### src/rtl/systolic_pkg.sv
// Shared types and helpers for the systolic MAC array.
// MAC_SATURATE_EN selects clamping instead of wrap when narrowing results.
package systolic_pkg;

  typedef enum logic [1:0] {
    IDLE,
    COMPUTE,
    FLUSH,
    DRAIN
  } sa_state_t;

  localparam int COUNT_W = 8;
  localparam int MAX_W   = 64;

  // Shift then narrow to dw bits (clamp or wrap); result is sign-extended.
  function automatic logic signed [MAX_W-1:0] narrow(
    input logic signed [MAX_W-1:0] acc,
    input int                      shift,
    input int                      dw
  );
    logic signed [MAX_W-1:0] s;
`ifdef MAC_SATURATE_EN
    logic signed [MAX_W-1:0] hi;
    logic signed [MAX_W-1:0] lo;
`endif
    s = acc >>> shift;
`ifdef MAC_SATURATE_EN
    hi = (64'sd1 <<< (dw - 1)) - 64'sd1;
    lo = -hi - 64'sd1;
    if (s > hi) s = hi;
    else if (s < lo) s = lo;
`else
    s = s <<< (MAX_W - dw);
    s = s >>> (MAX_W - dw);
`endif
    return s;
  endfunction

endpackage

### src/rtl/systolic_pe.sv
// One output-stationary MAC cell of the systolic grid.
// Pass-through a/b registers plus a wrapping accumulator.
module systolic_pe
  import systolic_pkg::*;
#(
  parameter int DW = 16,
  parameter int AW = 40
) (
  input  logic                 clk,
  input  logic                 rstn,
  input  logic                 en,
  input  logic                 clr,
  input  logic signed [DW-1:0] a_in,
  input  logic signed [DW-1:0] b_in,
  output logic signed [DW-1:0] a_q,
  output logic signed [DW-1:0] b_q,
  output logic signed [AW-1:0] acc
);

  logic signed [2*DW-1:0] prod;
  logic signed [AW-1:0]   prod_x;

  assign prod   = a_in * b_in;
  assign prod_x = AW'(prod);

  // Shift operands onward and accumulate; clr restarts the sum.
  always_ff @(posedge clk or negedge rstn) begin
    if (!rstn) begin
      a_q <= '0;
      b_q <= '0;
      acc <= '0;
    end else if (en) begin
      a_q <= a_in;
      b_q <= b_in;
      acc <= clr ? prod_x : acc + prod_x;
    end
  end

endmodule

### src/rtl/systolic_mac_array.sv
// Output-stationary NxN signed MAC grid with row-wise result drain.
// MAC_SATURATE_EN: clamp results instead of two's-complement wrap.
module systolic_mac_array
  import systolic_pkg::*;
#(
  parameter int MATRIX_SIZE = 2,
  parameter int DATA_WIDTH  = 16,
  parameter int ACC_WIDTH   = 40,
  parameter int OUT_SHIFT   = 0
) (
  input  logic                                   clk,
  input  logic                                   rstn,
  input  logic [MATRIX_SIZE-1:0][DATA_WIDTH-1:0] w_lanes,
  input  logic                                   w_valid,
  input  logic [MATRIX_SIZE-1:0][DATA_WIDTH-1:0] a_lanes,
  input  logic                                   a_valid,
  output logic                                   beat_ready,
  output logic                                   busy,
  output logic [MATRIX_SIZE-1:0][DATA_WIDTH-1:0] res_row,
  output logic [7:0]                             res_idx,
  output logic                                   res_valid,
  input  logic                                   res_ready,
  output logic                                   err_misalign
);

  localparam int N  = MATRIX_SIZE;
  localparam int DW = DATA_WIDTH;
  localparam int AW = ACC_WIDTH;
  localparam int IW = (N > 1) ? $clog2(N) : 1;
  localparam int LAST_BEAT = 2 * N - 1;

  sa_state_t state_q, state_d;
  logic [COUNT_W-1:0] beat_cnt_q, beat_cnt_d;
  logic [COUNT_W-1:0] flush_cnt_q, flush_cnt_d;
  logic [7:0] row_q, row_d;
  logic err_q;

  logic beat, mis, adv, clr, flushing;

  logic signed [DW-1:0] a_edge [N];
  logic signed [DW-1:0] b_edge [N];
  logic signed [DW-1:0] a_q [N][N];
  logic signed [DW-1:0] b_q [N][N];
  logic signed [AW-1:0] acc [N][N];

  assign flushing   = (state_q == FLUSH);
  assign beat_ready = rstn &&
    ((state_q == IDLE) || (state_q == COMPUTE));
  assign busy       = (state_q != IDLE);
  assign res_valid  = (state_q == DRAIN);
  assign res_idx    = row_q;
  assign err_misalign = err_q;

  assign beat = w_valid && a_valid && beat_ready;
  assign mis  = (w_valid ^ a_valid) && beat_ready;
  assign adv  = beat || flushing;
  assign clr  = beat && (state_q == IDLE);

  for (genvar i = 0; i < N; i++) begin : g_edge
    assign a_edge[i] = flushing ? '0 : a_lanes[i];
    assign b_edge[i] = flushing ? '0 : w_lanes[i];
  end

  for (genvar r = 0; r < N; r++) begin : g_row
    for (genvar c = 0; c < N; c++) begin : g_col
      logic signed [DW-1:0] a_in;
      logic signed [DW-1:0] b_in;
      if (c == 0) begin : g_al
        assign a_in = a_edge[r];
      end else begin : g_ai
        assign a_in = a_q[r][c-1];
      end
      if (r == 0) begin : g_bt
        assign b_in = b_edge[c];
      end else begin : g_bi
        assign b_in = b_q[r-1][c];
      end
      systolic_pe #(
        .DW(DW),
        .AW(AW)
      ) u_pe (
        .clk (clk),
        .rstn(rstn),
        .en  (adv),
        .clr (clr),
        .a_in(a_in),
        .b_in(b_in),
        .a_q (a_q[r][c]),
        .b_q (b_q[r][c]),
        .acc (acc[r][c])
      );
    end
  end

  // Present the selected accumulator row, narrowed, while draining.
  always_comb begin
    res_row = '0;
    if (state_q == DRAIN) begin
      for (int c = 0; c < N; c++) begin
        res_row[c] = DW'(narrow(
          MAX_W'(acc[row_q[IW-1:0]][c]), OUT_SHIFT, DW));
      end
    end
  end

  // Sequencer next state: beat count, flush length, drain row.
  always_comb begin
    state_d     = state_q;
    beat_cnt_d  = beat_cnt_q;
    flush_cnt_d = flush_cnt_q;
    row_d       = row_q;
    unique case (state_q)
      IDLE: begin
        if (beat) begin
          state_d    = COMPUTE;
          beat_cnt_d = COUNT_W'(1);
        end
      end
      COMPUTE: begin
        if (beat) begin
          if (beat_cnt_q == COUNT_W'(LAST_BEAT - 1)) begin
            state_d     = FLUSH;
            beat_cnt_d  = '0;
            flush_cnt_d = '0;
          end else begin
            beat_cnt_d = beat_cnt_q + COUNT_W'(1);
          end
        end
      end
      FLUSH: begin
        if (flush_cnt_q == COUNT_W'(N - 2)) begin
          state_d     = DRAIN;
          flush_cnt_d = '0;
        end else begin
          flush_cnt_d = flush_cnt_q + COUNT_W'(1);
        end
      end
      DRAIN: begin
        if (res_ready) begin
          if (row_q == 8'(N - 1)) begin
            state_d = IDLE;
            row_d   = '0;
          end else begin
            row_d = row_q + 8'd1;
          end
        end
      end
      default: state_d = IDLE;
    endcase
  end

  // Sequencer registers and sticky misalignment flag.
  always_ff @(posedge clk or negedge rstn) begin
    if (!rstn) begin
      state_q     <= IDLE;
      beat_cnt_q  <= '0;
      flush_cnt_q <= '0;
      row_q       <= '0;
      err_q       <= 1'b0;
    end else begin
      state_q     <= state_d;
      beat_cnt_q  <= beat_cnt_d;
      flush_cnt_q <= flush_cnt_d;
      row_q       <= row_d;
      if (mis) err_q <= 1'b1;
    end
  end

endmodule

### config.mk
export PLATFORM = ihp-sg13g2
export DESIGN_NAME = systolic_mac_array
export DESIGN_NICKNAME = d
export VERILOG_FILES = /design/src/rtl/systolic_pkg.sv /design/src/rtl/systolic_pe.sv /design/src/rtl/systolic_mac_array.sv
export SDC_FILE = /design/constraint.sdc
export NUM_CORES = 2
export LEC_CHECK = 0
export BUFFER_PORTS_ARGS = -buffer_cell sg13g2_buf_2
export CORE_UTILIZATION = 67
export CTS_CLUSTER_DIAMETER = 80
export CTS_CLUSTER_SIZE = 5
export DETAILED_ROUTE_END_ITERATION = 8
export MAX_ROUTING_LAYER = Metal4
export PLACE_DENSITY_LB_ADDON = 0.12
export SYNTH_ARGS = -nofsm -noshare
export SYNTH_HDL_FRONTEND = slang
export SYNTH_SLANG_ARGS = --single-unit
### constraint.sdc
create_clock -name clk -period 4.86 [get_ports clk]
set_input_delay 0.729 -clock clk [delete_from_list [all_inputs] [get_ports clk]]
set_output_delay 0.729 -clock clk [all_outputs]
set_load 0.005 [all_outputs]
==> impl_metrics.xml <==
<?xml version="1.0" encoding="UTF-8"?>
<metrics>
  <group name="cells_and_area">
    <metric name="antennaDiodeCount" unit="">0</metric>
    <metric name="fillerInstances" unit="">5082</metric>
    <metric name="nets" unit="">5683</metric>
    <metric name="area_added_between_synthesis_and_finish" unit="%">0.0318</metric>
    <metric name="finalCoreUtilization" unit="%">68.0</metric>
    <metric name="post_route_cells_drive_above_1_share" unit="%">3.60</metric>
    <metric name="stdcell_area" unit="mm2">0.0629</metric>
  </group>
  <group name="clock_tree">
    <metric name="tritoncts" unit="">done</metric>
    <metric name="ctsRootBufferMaster" unit="">sg13g2_buf_16</metric>
    <metric name="cts.hold.buffers_added" unit="">0</metric>
    <metric name="cts_buffers" unit="">49</metric>
    <metric name="clkSinkCount" unit="">155</metric>
    <metric name="clock_tree.buffer_depth" unit="">3</metric>
    <metric name="htreeDepth" unit="">5</metric>
    <metric name="clock_pin_slew_on_the_worst_setup_and_hold_paths" unit="ns">0.02</metric>
    <metric name="clock_latency" unit="ns">0.31</metric>
  </group>
  <group name="routing">
    <metric name="ant_nets_after_route" unit="">0</metric>
    <metric name="drt-pass1-iter-count" unit="">7</metric>
    <metric name="route.detailed.wl_per_inst" unit="um">23.8</metric>
    <metric name="wl" unit="um">133000</metric>
    <metric name="drt_iter0_markers" unit="">2165</metric>
    <metric name="vias_per_cell" unit="">6.43</metric>
    <metric name="route.detailed.drc" unit="">0</metric>
    <metric name="routed-via-count" unit="">36100</metric>
  </group>
  <group name="synth">
    <metric name="yosysUniqueCellTypes" unit="">35</metric>
    <metric name="post-synth-top-area-fraction" unit="%">15.2</metric>
    <metric name="synth_commonest_cells" unit="">sg13g2_nand2_1 (1053), sg13g2_xnor2_1 (660), sg13g2_buf_1 (515)</metric>
    <metric name="synth_flop_cell" unit="">sg13g2_dfrbpq_1</metric>
    <metric name="synth_warnings" unit="">1</metric>
    <metric name="post_synth.cell_area_avg" unit="um2">10.9</metric>
    <metric name="synthesis.instances" unit="">5761</metric>
    <metric name="postSynthRegisterBits" unit="">155</metric>
    <metric name="netlist_top_cells_area" unit="">sg13g2_xnor2_1 (15%), sg13g2_nand2_1 (12%), sg13g2_dfrbpq_1 (12%)</metric>
    <metric name="synthMostInstantiatedCell" unit="">sg13g2_nand2_1</metric>
    <metric name="mappedNetlistArea" unit="mm2">0.0629</metric>
    <metric name="netlist.top_cell.by_area" unit="">sg13g2_xnor2_1</metric>
    <metric name="synth_seq_area_share" unit="%">12.1</metric>
    <metric name="synthesis.nets" unit="">5830</metric>
  </group>
  <group name="worst_setup_path">
    <metric name="worst-endpoint-arrival" unit="ns">4.70</metric>
    <metric name="setup.worst_path.start_class" unit="">register</metric>
    <metric name="end_kind" unit="">register</metric>
    <metric name="cp.required" unit="ns">5.04</metric>
    <metric name="worstReg2RegStart" unit="">g_row[0].g_col[1].u_pe.b_q[2]</metric>
    <metric name="crit_path_max_fanout" unit="">7</metric>
    <metric name="path_class" unit="">reg2reg</metric>
    <metric name="timing.critical_path.from" unit="">g_row[0].g_col[1].u_pe.b_q[2]</metric>
  </group>
  <group name="sta">
    <metric name="fmax" unit="MHz">221</metric>
    <metric name="worst_margin_pin_slew" unit="ns">0.488</metric>
    <metric name="setup_total_negative_slack" unit="ns">0</metric>
    <metric name="maxSlewViolCount" unit="">0</metric>
    <metric name="drv_fanout" unit="">1</metric>
    <metric name="setup_viol_count_final" unit="">0</metric>
    <metric name="worst_relative_slew_slack" unit="%">80.6</metric>
    <metric name="fin_crit_sh" unit="%">93.0</metric>
    <metric name="grt_setup_unrepaired" unit="">false</metric>
    <metric name="hold_viol" unit="">0</metric>
    <metric name="worst_clock_skew" unit="ns">0.0225</metric>
    <metric name="fin_crit" unit="ns">4.52</metric>
    <metric name="fin_ws" unit="ns">0.342</metric>
  </group>
  <group name="global_routing">
    <metric name="grtUsagemetal3" unit="%">24.3</metric>
    <metric name="number_of_global_route_vias_before_repair" unit="">34300</metric>
    <metric name="first_pass_grt_wire_length" unit="um">211000</metric>
    <metric name="grt_busiest_layer" unit="">Metal2</metric>
    <metric name="groute.layer.metal2.usage" unit="%">34.2</metric>
    <metric name="largest_net_degree_at_the_start_of_global_routing" unit="">17</metric>
    <metric name="antenna_found_initial" unit="">0</metric>
    <metric name="grt_overflow" unit="">0</metric>
    <metric name="grtUsageTotal" unit="%">20.0</metric>
    <metric name="grt_util_metal4" unit="%">0.399</metric>
  </group>
  <group name="placed_design">
    <metric name="detailedPlace.worstSlack" unit="ns">0.104</metric>
    <metric name="buffer_ports.inserted" unit="">112</metric>
    <metric name="placement.cell_area" unit="mm2">0.0605</metric>
    <metric name="place_hpwl" unit="um">110000</metric>
    <metric name="gp_congestion" unit="">0.619</metric>
  </group>
  <group name="min_path">
    <metric name="hold_path_startpoint" unit="">err_misalign</metric>
    <metric name="hold_class" unit="">reg2reg</metric>
  </group>
  <group name="die">
    <metric name="die_height" unit="um">341</metric>
    <metric name="die_x" unit="um">341</metric>
    <metric name="initial_cell_density_of_the_core" unit="%">68.0</metric>
    <metric name="floorplan.core_area" unit="mm2">0.0925</metric>
    <metric name="floorplan.die_area" unit="mm2">0.117</metric>
    <metric name="number_of_well_taps" unit="">0</metric>
    <metric name="placementRows" unit="">80</metric>
    <metric name="number_of_ports_placed_on_the_die_boundary" unit="">113</metric>
  </group>
  <group name="run_status">
    <metric name="outcome" unit="">finished with violations</metric>
    <metric name="violations" unit="">fanout limit</metric>
  </group>
  <group name="run">
    <metric name="cap_violations" unit="">0</metric>
  </group>
</metrics>
==> sequential cells by signal, summed over array words and instances (netlist names) <==
signal / count
res_idx: 8
beat_cnt_q: 8
g_row.g_col.u_pe.acc: 64
g_row.g_col.u_pe.a_q: 32
state_q: 2
g_row.g_col.u_pe.b_q: 32
flush_cnt_q: 8
err_misalign: 1
==> path summary, 6_finish.rpt <==
path	to	slack (ns)	cells past startpoint
worst max-delay path	g_row[1].g_col[1].u_pe.acc[15]	0.34	23
worst min-delay path	err_misalign	0.30	1
worst max register to register	g_row[1].g_col[1].u_pe.acc[15]	0.34	23
worst min register to register	err_misalign	0.30	1
max in group asynchronous	g_row[0].g_col[0].u_pe.a_q[14]	2.89	6
min in group asynchronous	g_row[1].g_col[0].u_pe.acc[9]	0.84	2
==> layout by cell type (no fill, tap or decap) <==
master / instances
sg13g2_and3_1: 56
sg13g2_xnor2_1: 660
sg13g2_buf_8: 4
sg13g2_a22oi_1: 120
sg13g2_nor3_1: 78
sg13g2_nor2_2: 3
sg13g2_nand2b_1: 139
sg13g2_a21oi_1: 440
sg13g2_and4_1: 25
sg13g2_and2_1: 161
sg13g2_or3_1: 28
sg13g2_nand2_1: 1053
sg13g2_inv_2: 1
sg13g2_dfrbpq_1: 155
sg13g2_nand3_1: 174
sg13g2_o21ai_1: 452
sg13g2_buf_1: 385
sg13g2_nand3b_1: 29
sg13g2_inv_1: 179
sg13g2_or2_1: 129
sg13g2_nand2_2: 1
sg13g2_nor4_1: 26
sg13g2_mux2_1: 98
sg13g2_nand4_1: 86
sg13g2_a221oi_1: 82
sg13g2_a21o_1: 124
sg13g2_buf_2: 130
sg13g2_buf_16: 49
sg13g2_buf_4: 1
sg13g2_nor3_2: 3
sg13g2_a21oi_2: 10
sg13g2_nor2b_1: 64
sg13g2_nor2_1: 402
sg13g2_or4_1: 12
sg13g2_xor2_1: 258
==> repair_timing <==
action / in CTS / in global routing
setup buffers: 0 / 8
gates resized for setup: 0 / 2
endpoints found under the setup margin: 0 / 6
==> through the flow <==
step	cells	hold slack (ns)
4_1_cts	5609	0.294
6_report	5617	0.298
3_3_place_gp	5555	0.274
5_1_grt	5617	0.307
2_1_floorplan	5761	0.273
3_5_place_dp	5555	0.286
==> cells by family after synthesis <==
logic type,count (synthesis),synth area share [%]
AO/OA/AOI/OAI,1228,19.6
XOR/XNOR,918,21.2
flip-flops,155,12.1
multiplexers,98,2.83
buffers and inverters,893,11.6
AND/OR/NAND/NOR,2469,32.8
==> layer usage <==
| metal | vias up | wire (um) |
|---|---|---|
| Metal2 | 16200 | 64000 |
| Metal1 | 18600 | - |
| Metal5 | - | 0 |
| Metal4 | 0 | 7940 |
| Metal3 | 1244 | 61500 |
==> critical path, cell delays in order, from the launching register on <==
cell and delay [ns]:
sg13g2_dfrbpq_1 0.24, sg13g2_buf_1 0.17, sg13g2_buf_1 0.16, sg13g2_nand4_1 0.21, sg13g2_xor2_1 0.19, sg13g2_o21ai_1 0.24, sg13g2_and2_1 0.20, sg13g2_xnor2_1 0.25
sg13g2_a21oi_2 0.14, sg13g2_o21ai_1 0.18, sg13g2_a21oi_2 0.12, sg13g2_a221oi_1 0.28, sg13g2_o21ai_1 0.21, sg13g2_o21ai_1 0.20, sg13g2_nand3_1 0.18, sg13g2_a221oi_1 0.28
sg13g2_o21ai_1 0.13, sg13g2_a221oi_1 0.24, sg13g2_nor2_2 0.11, sg13g2_o21ai_1 0.24, sg13g2_a21oi_2 0.15, sg13g2_mux2_1 0.16, sg13g2_nor3_2 0.07, sg13g2_nand2b_1 0.08
==> layout make-up <==
| class | count | area, um2 | area share [%] |
|---|---|---|---|
| Inverter | 175 | 954 | 1.52 |
| Timing Repair Buffer | 520 | 4080 | 6.49 |
| Clock buffer | 49 | 2220 | 3.53 |
| Clock inverter | 5 | 27.2 | 0.0433 |
| Sequential cell | 155 | 7590 | 12.1 |
| Multi-Input combinational cell | 4713 | 48000 | 76.3 |
Power is left out: the tool's default activity adds up to more than one toggle a clock period on the data nets, which glitch-free logic cannot reach.
